### config.mk
export PLATFORM = asap7
export DESIGN_NAME = brick_fusion_seq
export DESIGN_NICKNAME = d
export VERILOG_FILES = /design/src/rtl/brick_fusion_seq.sv
export SDC_FILE = /design/constraint.sdc
export NUM_CORES = 1
export LEC_CHECK = 0
export ABC_AREA = 1
export BUFFER_PORTS_ARGS = -buffer_cell BUFx3_ASAP7_75t_R
export CAP_MARGIN = 0
export CORE_MARGIN = 3
export CORE_UTILIZATION = 65
export CORNER = BC
export DETAILED_ROUTE_END_ITERATION = 10
export PLACE_DENSITY_LB_ADDON = 0.08
export SLEW_MARGIN = 10
export SYNTH_ARGS = -nofsm -noshare
export SYNTH_HDL_FRONTEND = slang
export SYNTH_SLANG_ARGS = --single-unit
export TNS_END_PERCENT = 100
### constraint.sdc
# times in ps, capacitances in fF
create_clock -name clk -period 1250 [get_ports clk]
set_clock_uncertainty 5 [all_clocks]
set_input_delay 125 -clock clk [delete_from_list [all_inputs] [get_ports clk]]
set_output_delay 125 -clock clk [all_outputs]
set_load 1 [all_outputs]
### src/rtl/brick_fusion_seq.sv
// Serial bit-brick multiplier. It splits the N-bit operands (N = 2, 4 or 8) into
// 2-bit slices. Each RUN cycle multiplies one a-slice by one b-slice as a 2x2
// brick, and shift-accumulates the brick product into a 16-bit accumulator.
// Ports:
//   clk, rst              clock, synchronous active-high reset
//   in_valid / in_ready   operand handshake (a, b, sel, prec)
//   a, b                  8-bit operands, only the low N bits are used
//   sel                   00 signed, 01 unsigned, 10 a signed / b unsigned, 11 = 01
//   prec                  00 N=2, 01 N=4, 10 N=8, 11 = 10
//   out_valid / out_ready product handshake
//   p                     16-bit extended product, zero outside DONE
module brick_fusion_seq (
  input  logic        clk,
  input  logic        rst,
  input  logic        in_valid,
  output logic        in_ready,
  input  logic [7:0]  a,
  input  logic [7:0]  b,
  input  logic [1:0]  sel,
  input  logic [1:0]  prec,
  output logic        out_valid,
  input  logic        out_ready,
  output logic [15:0] p
);

  localparam int unsigned OP_W  = 8;
  localparam int unsigned ACC_W = 16;

  typedef enum logic [1:0] {IDLE, RUN, DONE} state_t;

  state_t            state;
  logic [OP_W-1:0]   a_q;
  logic [OP_W-1:0]   b_q;
  logic              a_signed;
  logic              b_signed;
  logic [1:0]        last_idx;   // index of the top slice: 0, 1 or 3
  logic [1:0]        i_cnt;      // a slice (inner loop)
  logic [1:0]        j_cnt;      // b slice (outer loop)
  logic [ACC_W-1:0]  acc;

  logic [1:0]        slice_a_c;
  logic [1:0]        slice_b_c;
  logic              top_a_c;
  logic              top_b_c;
  logic signed [2:0] ext_a_c;
  logic signed [2:0] ext_b_c;
  logic signed [5:0] prod_c;
  logic [3:0]        brick_c;
  logic [ACC_W-1:0]  partial_c;
  logic [3:0]        shamt_c;
  logic [ACC_W-1:0]  acc_next_c;
  logic              last_brick_c;

  // One brick. Only the top slice of a signed operand is signed. A brick is
  // signed when either slice is signed, so its product is sign-extended then.
  always_comb begin
    slice_a_c    = 2'(a_q >> {i_cnt, 1'b0});
    slice_b_c    = 2'(b_q >> {j_cnt, 1'b0});
    top_a_c      = a_signed && (i_cnt == last_idx);
    top_b_c      = b_signed && (j_cnt == last_idx);
    ext_a_c      = top_a_c ? {slice_a_c[1], slice_a_c} : {1'b0, slice_a_c};
    ext_b_c      = top_b_c ? {slice_b_c[1], slice_b_c} : {1'b0, slice_b_c};
    prod_c       = 6'(ext_a_c) * 6'(ext_b_c);
    brick_c      = prod_c[3:0];
    partial_c    = (top_a_c || top_b_c) ? {{12{brick_c[3]}}, brick_c}
                                        : {12'b0, brick_c};
    shamt_c      = {3'(i_cnt) + 3'(j_cnt), 1'b0};
    acc_next_c   = acc + (partial_c << shamt_c);
    last_brick_c = (i_cnt == last_idx) && (j_cnt == last_idx);
  end

  // Control FSM and datapath registers. All outputs are registered.
  always_ff @(posedge clk) begin
    if (rst) begin
      state     <= IDLE;
      a_q       <= '0;
      b_q       <= '0;
      a_signed  <= 1'b0;
      b_signed  <= 1'b0;
      last_idx  <= '0;
      i_cnt     <= '0;
      j_cnt     <= '0;
      acc       <= '0;
      in_ready  <= 1'b1;
      out_valid <= 1'b0;
      p         <= '0;
    end else begin
      case (state)
        IDLE: begin
          if (in_valid) begin
            a_q      <= a;
            b_q      <= b;
            a_signed <= (sel == 2'b00) || (sel == 2'b10);
            b_signed <= (sel == 2'b00);
            last_idx <= (prec == 2'b00) ? 2'd0 : (prec == 2'b01) ? 2'd1 : 2'd3;
            i_cnt    <= '0;
            j_cnt    <= '0;
            acc      <= '0;
            in_ready <= 1'b0;
            state    <= RUN;
          end
        end
        RUN: begin
          acc <= acc_next_c;
          if (last_brick_c) begin
            state     <= DONE;
            out_valid <= 1'b1;
            p         <= acc_next_c;
          end else if (i_cnt == last_idx) begin
            i_cnt <= '0;
            j_cnt <= j_cnt + 2'd1;
          end else begin
            i_cnt <= i_cnt + 2'd1;
          end
        end
        DONE: begin
          if (out_ready) begin
            state     <= IDLE;
            out_valid <= 1'b0;
            in_ready  <= 1'b1;
            p         <= '0;
          end
        end
        default: begin
          state     <= IDLE;
          in_ready  <= 1'b1;
          out_valid <= 1'b0;
          p         <= '0;
        end
      endcase
    end
  end

endmodule

==> out/qor.txt, run 1 <==
status -> finished, final reports clean
drt first pass iters -> 4
CTS tree -> done
post-synth cell types -> 34
Placement Cell Area -> 68.7 um2
initial DRC count -> 69
IO buf count -> 41
Hold Vio Cnt, Final -> 0
via count -> 4,448
worst setup path class -> flip-flop to flip-flop
area delta synth->final -> 10.0%
largest cells by area after synthesis -> DFFHQNx1, AOI21x1, NAND2x1
area of the multi-input gates -> 41.7 um2
Final period util -> 45.8%
Period minus WS final -> 573 ps
Power Dens Cells -> 4170 nW/um2
fillers -> 530
post-synth top area share -> 27.0%
Final #Nets -> 601
Clk Tree Root Cell -> BUFx2
Setup TNS -> 0 ps
hold path cells -> 1
Rows -> 36
clk slew on worst S/H paths -> 27 ps
grt M2 use -> 12.7%
Pleak -> 47.0 nW
crit end category -> flip-flop
Die X -> 16.0 um
GP Congestion -> 0.565
Synth area leader -> DFFHQNx1
storage element area -> 17.5 um2
antenna viol nets, final -> 0
worst slew pin tran -> 213 ps
FFs w/ async S/R, synth -> 0%
reg2reg end -> p[15]
ANT cells -> 0
flop-to-flop setup slack -> 677 ps
H-tree depth -> 3
RSZ-0062 raised after global routing -> false
relative slew slack -> 33.5%
pre-CTS setup slack -> 597 ps
final worst setup slack -> 677 ps
GR Layer Usage M3 -> 9.82%
total gr overflow -> 0
grt peak-use layer -> M2
Worst Path Arrival -> 604 ps
Seq cells post-synth -> 60
Main synth FF type -> DFFHQNx1
synth cell count leaders -> AOI21x1, INVx1, NAND2x1
vias per cell -> 6.85
wire per inst -> 1.82 um
Initial Util -> 67.2%
Endpoint, Worst Hold -> in_ready
max cap viols -> 0
vias in the first global route -> 3,977
CTS Hold Buffers Added -> 0
cell area after synthesis -> 64.9 um2
clock buffer depth -> 2
Post-Route Utilization -> 73.9%
worst r2r path cells -> 17
overall power -> 298 uW
cts repair resizes -> 0
post-synthesis sequential area ratio -> 27.0%
synthesized area per cell -> 0.120 um2
yosys warns -> 1
first-pass GRT wire length -> 1930 um
crit-path max FO -> 11
Final Cell Area -> 71.4 um2
share of layout cells above drive strength 1 -> 27.4%
M4 usage -> 3.15%
# Post-CTS Setup Buffers -> 0
All-Layer GR Usage -> 5.60%
Setup crit start kind -> flip-flop
hold_sp -> in_ready
Synth Net Count -> 568
Top-Level Pins -> 42
Post-DP HPWL -> 948 um
Die Span Y -> 16.0 um
Final Setup Violations -> 0
Worst Hold Class -> flip-flop to flip-flop
worst vdd ir -> 1280 uV
Post-route DRC -> 0
worst-skew pair later-pin latency -> 48 ps
Slew Limit Fails -> 0
CTS sink cnt -> 60
Reg-to-Reg Start -> i_cnt[0]
WP data required -> 1281 ps
cells after synthesis -> 539
highest clock rate -> 1750 MHz
Placeable Area -> 96.6 um2
cts bufs inserted -> 9
largest net degree at the start of global routing -> 35
drt total wl -> 1180 um
die area -> 256 um2
[power breakdown]
group,switching [mW],total [mW],internal [mW]
Sequential,0.0122,0.103,0.0909
Combinational,0.0673,0.114,0.0463
Clock,0.0322,0.0810,0.0488
Total,0.112,0.298,0.186
[state kept, by name (all words and copies together), names as in the netlist, 2 cells and up]
name / flops
p: 16
state: 2
acc: 16
b_q: 8
a_q: 8
i_cnt: 2
j_cnt: 2
last_idx: 2
[cell families (layout without fill, tap and decap cells)]
group,after synthesis,count (layout),synth area share (%)
buf+inv,100,138,8.81
simple gates,172,172,26.1
flops,60,60,27.0
xor+xnor,21,21,5.21
fa+ha+maj,7,7,1.98
compound gates,179,179,30.9
[worst max path at each step]
stage	from	to	depth (start not counted)
floorplan	i_cnt[0]	p[15]	23
global placement	i_cnt[0]	acc[15]	16
detailed placement	i_cnt[0]	acc[15]	16
CTS	i_cnt[0]	p[15]	16
global route	i_cnt[0]	p[15]	17
finish	i_cnt[0]	p[15]	17
[metrics by stage]
stage	cells	hold WS, ps
floorplan	539	29.0
global route	649	32.1
global placement	631	29.9
finish	649	31.4
CTS	647	31.4
detailed placement	631	30.4
[area by class of cell]
class                           count  share of cell area, %
Clock buffer                       13                   3.08
Clock inverter                      3                  0.429
Inverter                           79                   5.41
Multi-Input combinational cell    379                   58.4
Sequential cell                    60                   24.5
Tap cell                           72                   2.94
Timing Repair Buffer               43                   5.27
[per-layer routing]
metal,wire [um],vias up
M1,-,1802
M2,467,2400
M3,523,209
M4,148,37
M5,44,0
M6,0,0
M7,0,-
[cells in the final DEF, fill, tap and decap left out, drive strengths merged, types with 6 or more instances in the layout]
cell and instances:
NAND3 7, DFFHQN 60, OA211 20, AND2 21
AND3 8, OAI21 43, OA21 6, INV 82
NOR2 54, XNOR2 7, BUF 56, XOR2 14
NAND2 78, AOI21 72, AO21 31
[worst max-delay path, stage by stage, from the launching register on]
cell	delay [ps]
DFFHQNx1	81
NOR2x1	21
FAx1	141
BUFx3	35
INVx1	23
AOI21x1	16
NAND2x1	15
FAx1	27
FAx1	40
FAx1	38
AOI21x1	15
NOR2x1	14
NOR2x1	13
OAI21x1	20
AND2x2	24
OAI21x1	9
NAND2x1	11
AOI21x1	10
Note: power is estimated with default switching activity, not from simulation.
==> inputs of run 2 (changes only) <==
- CORE_UTILIZATION: 65 -> 55
- clock period: 1250 -> 520 ps (I/O delays scaled with it)
==> run 2 against run 1 <==
  * Via count increased by 0.16%
  * First-iteration DRC count up 64%
  * Final area increased by 1.0%
  * Register-to-register slack worse by 650 ps
  * Sequential power is 140% higher
  * Count of clock-buffer cells in the layout rose by 2
  * Hold slack got worse by 19 ps
  * Total power increased by 150%
  * Die area grew 11%
  * Global-route usage shrank 0.27 points
  * Maximum frequency is 16% higher
==> out/qor.txt, run 2 (synthesized netlist as in run 1, its figures left out) <==
Setup crit start kind -> flip-flop (unchanged)
initial DRC count -> 113 (was 69)
H-tree depth -> 3 (unchanged)
crit end category -> flip-flop (unchanged)
wire per inst -> 1.86 um (was 1.82 um)
final hold slack -> 12.4 ps (was 31.4 ps)
max cap viols -> 0 (unchanged)
first-pass GRT wire length -> 1990 um (was 1930 um)
routed wire length on M3 -> 510 um (was 523 um)
clk slew on worst S/H paths -> 17 ps (was 27 ps)
Most Frequent Cell on Critical Path -> OAI21x1 (was FAx1)
cts bufs inserted -> 9 (unchanged)
Period minus WS final -> 494 ps (was 573 ps)
vias per cell -> 6.76 (was 6.85)
Top-Level Pins -> 42 (unchanged)
drt first pass iters -> 4 (unchanged)
Die Span Y -> 16.9 um (was 16.0 um)
die area -> 284 um2 (was 256 um2)
Final #Nets -> 605 (was 601)
Clk Tree Root Cell -> BUFx4 (was BUFx2)
Top Registers -> acc: 16 flops, p: 16 flops (unchanged)
IO buf count -> 41 (unchanged)
ANT cells -> 0 (unchanged)
Initial Util -> 57.1% (was 67.2%)
worst-skew pair later-pin latency -> 47 ps (was 48 ps)
Placeable Area -> 114 um2 (was 96.6 um2)
Slew Limit Fails -> 0 (unchanged)
crit path from -> j_cnt[0] (was i_cnt[0])
M4 routed WL -> 141 um (was 148 um)
clock buffer depth -> 2 (unchanged)
Stages on worst setup path -> 22 (was 17)
CTS Hold Buffers Added -> 0 (unchanged)
Post-route DRC -> 0 (unchanged)
share of layout cells above drive strength 1 -> 27.9% (was 27.4%)
via count -> 4,455 (was 4,448)
Post-DP HPWL -> 987 um (was 948 um)
crit path buf inv count -> 1 (was 2)
worst r2r path cells -> 22 (was 17)
Reg-to-Reg Start -> j_cnt[0] (was i_cnt[0])
drt total wl -> 1230 um (was 1180 um)
worst vdd ir -> 4530 uV (was 1280 uV)
Worst Hold Class -> input pin to flip-flop (was flip-flop to flip-flop)
CTS sink cnt -> 60 (unchanged)
Clock Power Share -> 28.7% (was 27.2%)
highest clock rate -> 2030 MHz (was 1750 MHz)
Final Setup Violations -> 0 (unchanged)
Setup TNS -> 0 ps (unchanged)
most frequent cells in the layout -> INVx1, AOI21x1, NAND2x1 (unchanged)
worst setup path class -> flip-flop to flip-flop (unchanged)
total gr overflow -> 0 (unchanged)
Pleak -> 47.7 nW (was 47.0 nW)
Die X -> 16.9 um (was 16.0 um)
Reg power frac -> 33.5% (was 34.6%)
CTS tree -> done (unchanged)
WP data required -> 549 ps (was 1281 ps)
# Post-CTS Setup Buffers -> 0 (unchanged)
Rows -> 39 (was 36)
Power Dens Cells -> 10,100 nW/um2 (was 4170 nW/um2)
worst slew pin tran -> 144 ps (was 213 ps)
CP max stage delay -> 56 ps (was 141 ps)
All-Layer GR Usage -> 5.33% (was 5.60%)
RSZ-0062 raised after global routing -> false (unchanged)
GP Congestion -> 0.539 (was 0.565)
area delta synth->final -> 11.2% (was 10.0%)
Net Sw Power -> 264 uW (was 112 uW)
Worst Path Arrival -> 523 ps (was 604 ps)
Sw Ratio -> 36.1% (was 37.5%)
hold_sp -> b[2] (was in_ready)
internal power -> 467 uW (was 186 uW)
cts repair resizes -> 0 (unchanged)
Logic pwr share -> 37.8% (was 38.2%)
Final period util -> 94.9% (was 45.8%)
Hold Vio Cnt, Final -> 0 (unchanged)
critical-path cell list -> BUFx3, OAI21x1, OAI22x1, NOR2x2, NAND3x1, AOI21x1, OAI21x1, OAI21x1, NAND2x2, AOI21x1, OAI21x1, NOR2x1, FAx1, FAx1, AOI21x1, NOR2x1, NOR2x1, OAI21x1, AND2x2, OAI21x1, NAND2x1, AOI21x1 (was NOR2x1, FAx1, BUFx3, INVx1, AOI21x1, NAND2x1, FAx1, FAx1, FAx1, AOI21x1, NOR2x1, NOR2x1, OAI21x1, AND2x2, OAI21x1, NAND2x1, AOI21x1)
critical path's slowest cell -> DFFHQNx1 (was FAx1)
crit-path max FO -> 7 (was 11)
status -> finished, final reports clean (unchanged)
WL M2 -> 512 um (was 467 um)
vias in the first global route -> 4,045 (was 3,977)
crit-path leading delay family -> compound AO/OA/AOI/OAI gates (was adder cells)
hold path cells -> 2 (was 1)
relative slew slack -> 55.1% (was 33.5%)
largest net degree at the start of global routing -> 34 (was 35)
antenna viol nets, final -> 0 (unchanged)
==> run 2: cell count changes in the layout (fill, tap and decap cells not counted), moves of 2 or more <==
cell	delta
BUFx2	-9
BUFx4	+9
BUFx3	+4
BUFx12	+2
==> run 2: through the flow <==
stage | cells | cell area, um2 | setup WS [ps] | power [mW] | util [%]
6_report | 659 | 72.1 | 26.4 | 0.731 | 63.4
5_1_grt | 659 | 72.1 | 7.22 | 0.753 | 63.4
4_1_cts | 659 | 72.1 | 29.7 | 0.734 | 63.4
3_5_place_dp | 643 | 69.4 | 31.1 | 0.528 | 61.0
3_3_place_gp | 643 | 69.4 | 39.6 | 0.527 | 61.0
2_1_floorplan | 539 | 64.9 | 66.4 | 0.487 | -
==> run 2: worst paths after layout <==
path,slack (ps),end
setup / recovery,26,acc[15]
hold / removal,12,b_q[2]
setup reg to reg,26,acc[15]
hold reg to reg,31,in_ready
==> run 2: worst reg2reg max path: stages, from the launching register on <==
cell and delay, ps:
DFFHQNx1 56, BUFx3 26, OAI21x1 13, OAI22x1 26
NOR2x2 25, NAND3x1 27, AOI21x1 15, OAI21x1 19
OAI21x1 17, NAND2x2 18, AOI21x1 15, OAI21x1 15
NOR2x1 15, FAx1 39, FAx1 37, AOI21x1 14
NOR2x1 13, NOR2x1 13, OAI21x1 19, AND2x2 23
OAI21x1 9, NAND2x1 11, AOI21x1 11
==> run 2: cell type report <==
type | count | area (um2)
Inverter | 79 | 3.86
Fill cell | 631 | 41.6
Timing Repair Buffer | 47 | 4.11
Tap cell | 78 | 2.27
Clock inverter | 1 | 0.117
Multi-Input combinational cell | 379 | 41.7
Clock buffer | 15 | 2.61
Sequential cell | 60 | 17.5
==> run 2: metal layers <==
layer  up-vias  global-route usage (%)  part of all wire, %
M7           -                       0                    0
M6           0                       0                    0
M5           0                    2.39                  4.9
M4          37                    2.69                   12
M3         210                    8.43                   42
M2        2397                    12.8                   42
M1        1811                       -                    -
==> run 2: power groups by stage <==
stage	clock network (mW)	registers, mW	logic (mW)
after global placement	0	0.251	0.276
final	0.210	0.245	0.276
after CTS	0.211	0.245	0.278
after floorplan	0	0.244	0.243
after global routing	0.217	0.246	0.290
after detailed placement	0	0.251	0.277
==> inputs of run 3 (changes only) <==
- SETUP_SLACK_MARGIN: unset -> 50.0
==> run 3 against run 2 <==
  * First-iteration DRC count is 7.1% higher
  * Combinational power up 8.0%
  * Routed wire length is 2.4% higher
  * Die area is the same
  * Total power grew 2.6%
  * Flip-flop and latch count unchanged
  * Clock power hardly changed
  * Sequential share of layout area is 0.70 points lower
  * Critical path depth up 1
  * Cell count is 3.2% higher
  * Highest routed layer unchanged
==> out/qor.txt, run 3 (synthesized netlist as in run 1, its figures left out) <==
worst-skew pair later-pin latency -> 48 ps (was 47 ps)
Clk Tree Root Cell -> BUFx4 (unchanged)
GP Congestion -> 0.539 (unchanged)
H-tree depth -> 3 (unchanged)
antenna viol nets, final -> 0 (unchanged)
flop-to-flop setup slack -> 66 ps (was 26 ps)
Slew Limit Fails -> 0 (unchanged)
critical path's slowest cell -> DFFHQNx2 (was DFFHQNx1)
final non-filler cell total -> 680 (was 659)
first-pass GRT wire length -> 2010 um (was 1990 um)
final hold slack -> 12.3 ps (was 12.4 ps)
Period minus WS final -> 454 ps (was 494 ps)
ANT cells -> 0 (unchanged)
Initial Util -> 57.1% (unchanged)
hold path cells -> 2 (unchanged)
clock buffer depth -> 2 (unchanged)
Top-Level Pins -> 42 (unchanged)
CP max stage delay -> 60 ps (was 56 ps)
Final Cell Area -> 74.5 um2 (was 72.1 um2)
Die X -> 16.9 um (unchanged)
worst vdd ir -> 4540 uV (was 4530 uV)
routed wire length on M3 -> 541 um (was 510 um)
Worst Hold Class -> input pin to flip-flop (unchanged)
total gr overflow -> 0 (unchanged)
highest clock rate -> 2200 MHz (was 2030 MHz)
IO buf count -> 41 (unchanged)
critical-path cell list -> INVx8, OAI21x1, NOR2x1, NOR2x2, NAND2x2, NOR2x2, NAND2x2, OAI21x1, XNOR2x1, NAND2x2, AOI21x1, OAI21x1, NOR2x1, FAx1, FAx1, AOI21x1, NOR2x1, NOR2x1, OAI21x1, BUFx3, AOI21x1, OAI21x1, AOI21x1 (was BUFx3, OAI21x1, OAI22x1, NOR2x2, NAND3x1, AOI21x1, OAI21x1, OAI21x1, NAND2x2, AOI21x1, OAI21x1, NOR2x1, FAx1, FAx1, AOI21x1, NOR2x1, NOR2x1, OAI21x1, AND2x2, OAI21x1, NAND2x1, AOI21x1)
drt total wl -> 1250 um (was 1230 um)
dpl cells -> 643 (unchanged)
Post-DP HPWL -> 987 um (unchanged)
Setup TNS -> 0 ps (unchanged)
Power Dens Cells -> 10,100 nW/um2 (about the same)
drt first pass iters -> 4 (unchanged)
Die Span Y -> 16.9 um (unchanged)
Worst Path Arrival -> 483 ps (was 523 ps)
Endpoint, Worst Hold -> b_q[2] (unchanged)
worst slew pin tran -> 142 ps (was 144 ps)
fillers -> 630 (was 631)
crit end category -> flip-flop (unchanged)
area delta synth->final -> 14.9% (was 11.2%)
All-Layer GR Usage -> 5.38% (was 5.33%)
worst r2r path cells -> 23 (was 22)
area of the multi-input gates -> 41.9 um2 (was 41.7 um2)
final worst setup slack -> 65.7 ps (was 26.4 ps)
cts bufs inserted -> 9 (unchanged)
Final #Nets -> 626 (was 605)
clk slew on worst S/H paths -> 17 ps (about the same)
die area -> 284 um2 (unchanged)
CTS tree -> done (unchanged)
status -> finished, final reports clean (unchanged)
Final Setup Violations -> 0 (unchanged)
largest net degree at the start of global routing -> 34 (unchanged)
storage element area -> 17.6 um2 (was 17.5 um2)
Top Registers -> acc: 16 flops, p: 16 flops (unchanged)
relative slew slack -> 55.5% (was 55.1%)
WL M2 -> 514 um (was 512 um)
most frequent cells in the layout -> AOI21x1, INVx1, NAND2x1 (was INVx1, AOI21x1, NAND2x1)
wire per inst -> 1.84 um (was 1.86 um)
RSZ-0062 raised after global routing -> true (was false)
Setup crit start kind -> flip-flop (unchanged)
pre-CTS setup slack -> 31.1 ps (unchanged)
via count -> 4,559 (was 4,455)
Reg-to-Reg Start -> i_cnt[1] (was j_cnt[0])
Placeable Area -> 114 um2 (unchanged)
CTS sink cnt -> 60 (unchanged)
initial DRC count -> 121 (was 113)
worst setup path class -> flip-flop to flip-flop (unchanged)
Hold Vio Cnt, Final -> 0 (unchanged)
WP data required -> 549 ps (about the same)
Pleak -> 51.1 nW (was 47.7 nW)
vias per cell -> 6.70 (was 6.76)
Post-route DRC -> 0 (unchanged)
Placement Cell Area -> 69.4 um2 (unchanged)
max cap viols -> 0 (unchanged)
hold_sp -> b[2] (unchanged)
reg2reg end -> acc[11] (was acc[15])
Final period util -> 87.4% (was 94.9%)
M4 routed WL -> 137 um (was 141 um)
Rows -> 39 (unchanged)
CTS Hold Buffers Added -> 0 (unchanged)
crit-path max FO -> 6 (was 7)
commonest non-fill, non-tap cell in the layout -> AOI21x1
share of layout cells above drive strength 1 -> 31.7% (was 27.9%)
Post-Route Utilization -> 65.5% (was 63.4%)
vias in the first global route -> 4,101 (was 4,045)
overall power -> 750 uW (was 731 uW)
Most Frequent Cell on Critical Path -> OAI21x1 (unchanged)
==> run 3: worst max-delay path by stage <==
stage / cells after the start / to / start / slack (ps)
after global routing: 23 / acc[11] / i_cnt[1] / 48
after global placement: 22 / p[15] / i_cnt[0] / 40
after CTS: 23 / acc[15] / j_cnt[1] / 50
after floorplan: 23 / p[15] / i_cnt[0] / 66
after detailed placement: 23 / acc[15] / j_cnt[0] / 31
final: 23 / acc[11] / i_cnt[1] / 66
==> run 3: metal layers <==
metal  part of all wire [%]  track usage, %
M6                        0               0
M2                       41            12.9
M7                        0               0
M3                       43            8.61
M4                       11            2.69
M5                      4.9            2.39
==> run 3: area by class of cell <==
type | count | share of cell area [%]
Multi-Input combinational cell | 379 | 56.2
Tap cell | 78 | 3.05
Timing Repair Buffer | 68 | 8.29
Clock buffer | 15 | 3.50
Sequential cell | 60 | 23.6
Inverter | 79 | 5.20
Clock inverter | 1 | 0.156
==> run 3: critical path: cells and delay by family (launching register included) <==
kind / cells / cell delay (ps)
buffers and inverters: 2 / 29
flip-flops: 1 / 60
AND/OR/NAND/NOR: 9 / 136
adder cells (fa/ha/maj): 2 / 58
AO/OA/AOI/OAI: 9 / 123
XOR/XNOR: 1 / 23
==> run 3: power by group <==
group | switching, mW | total (mW) | leakage, nW | internal [mW]
combinational | 0.175 | 0.298 | 38.7 | 0.123
clock | 0.0731 | 0.210 | 2.47 | 0.137
sequential | 0.0227 | 0.243 | 9.93 | 0.220
total | 0.270 | 0.750 | 51.1 | 0.480
==> run 3: timing repair <==
item,4_1_cts,5_1_grt
endpoints found under the setup margin,10,13
pin swaps,7,23
cloned,0,0
resized for setup,4,6
setup buffers,7,14
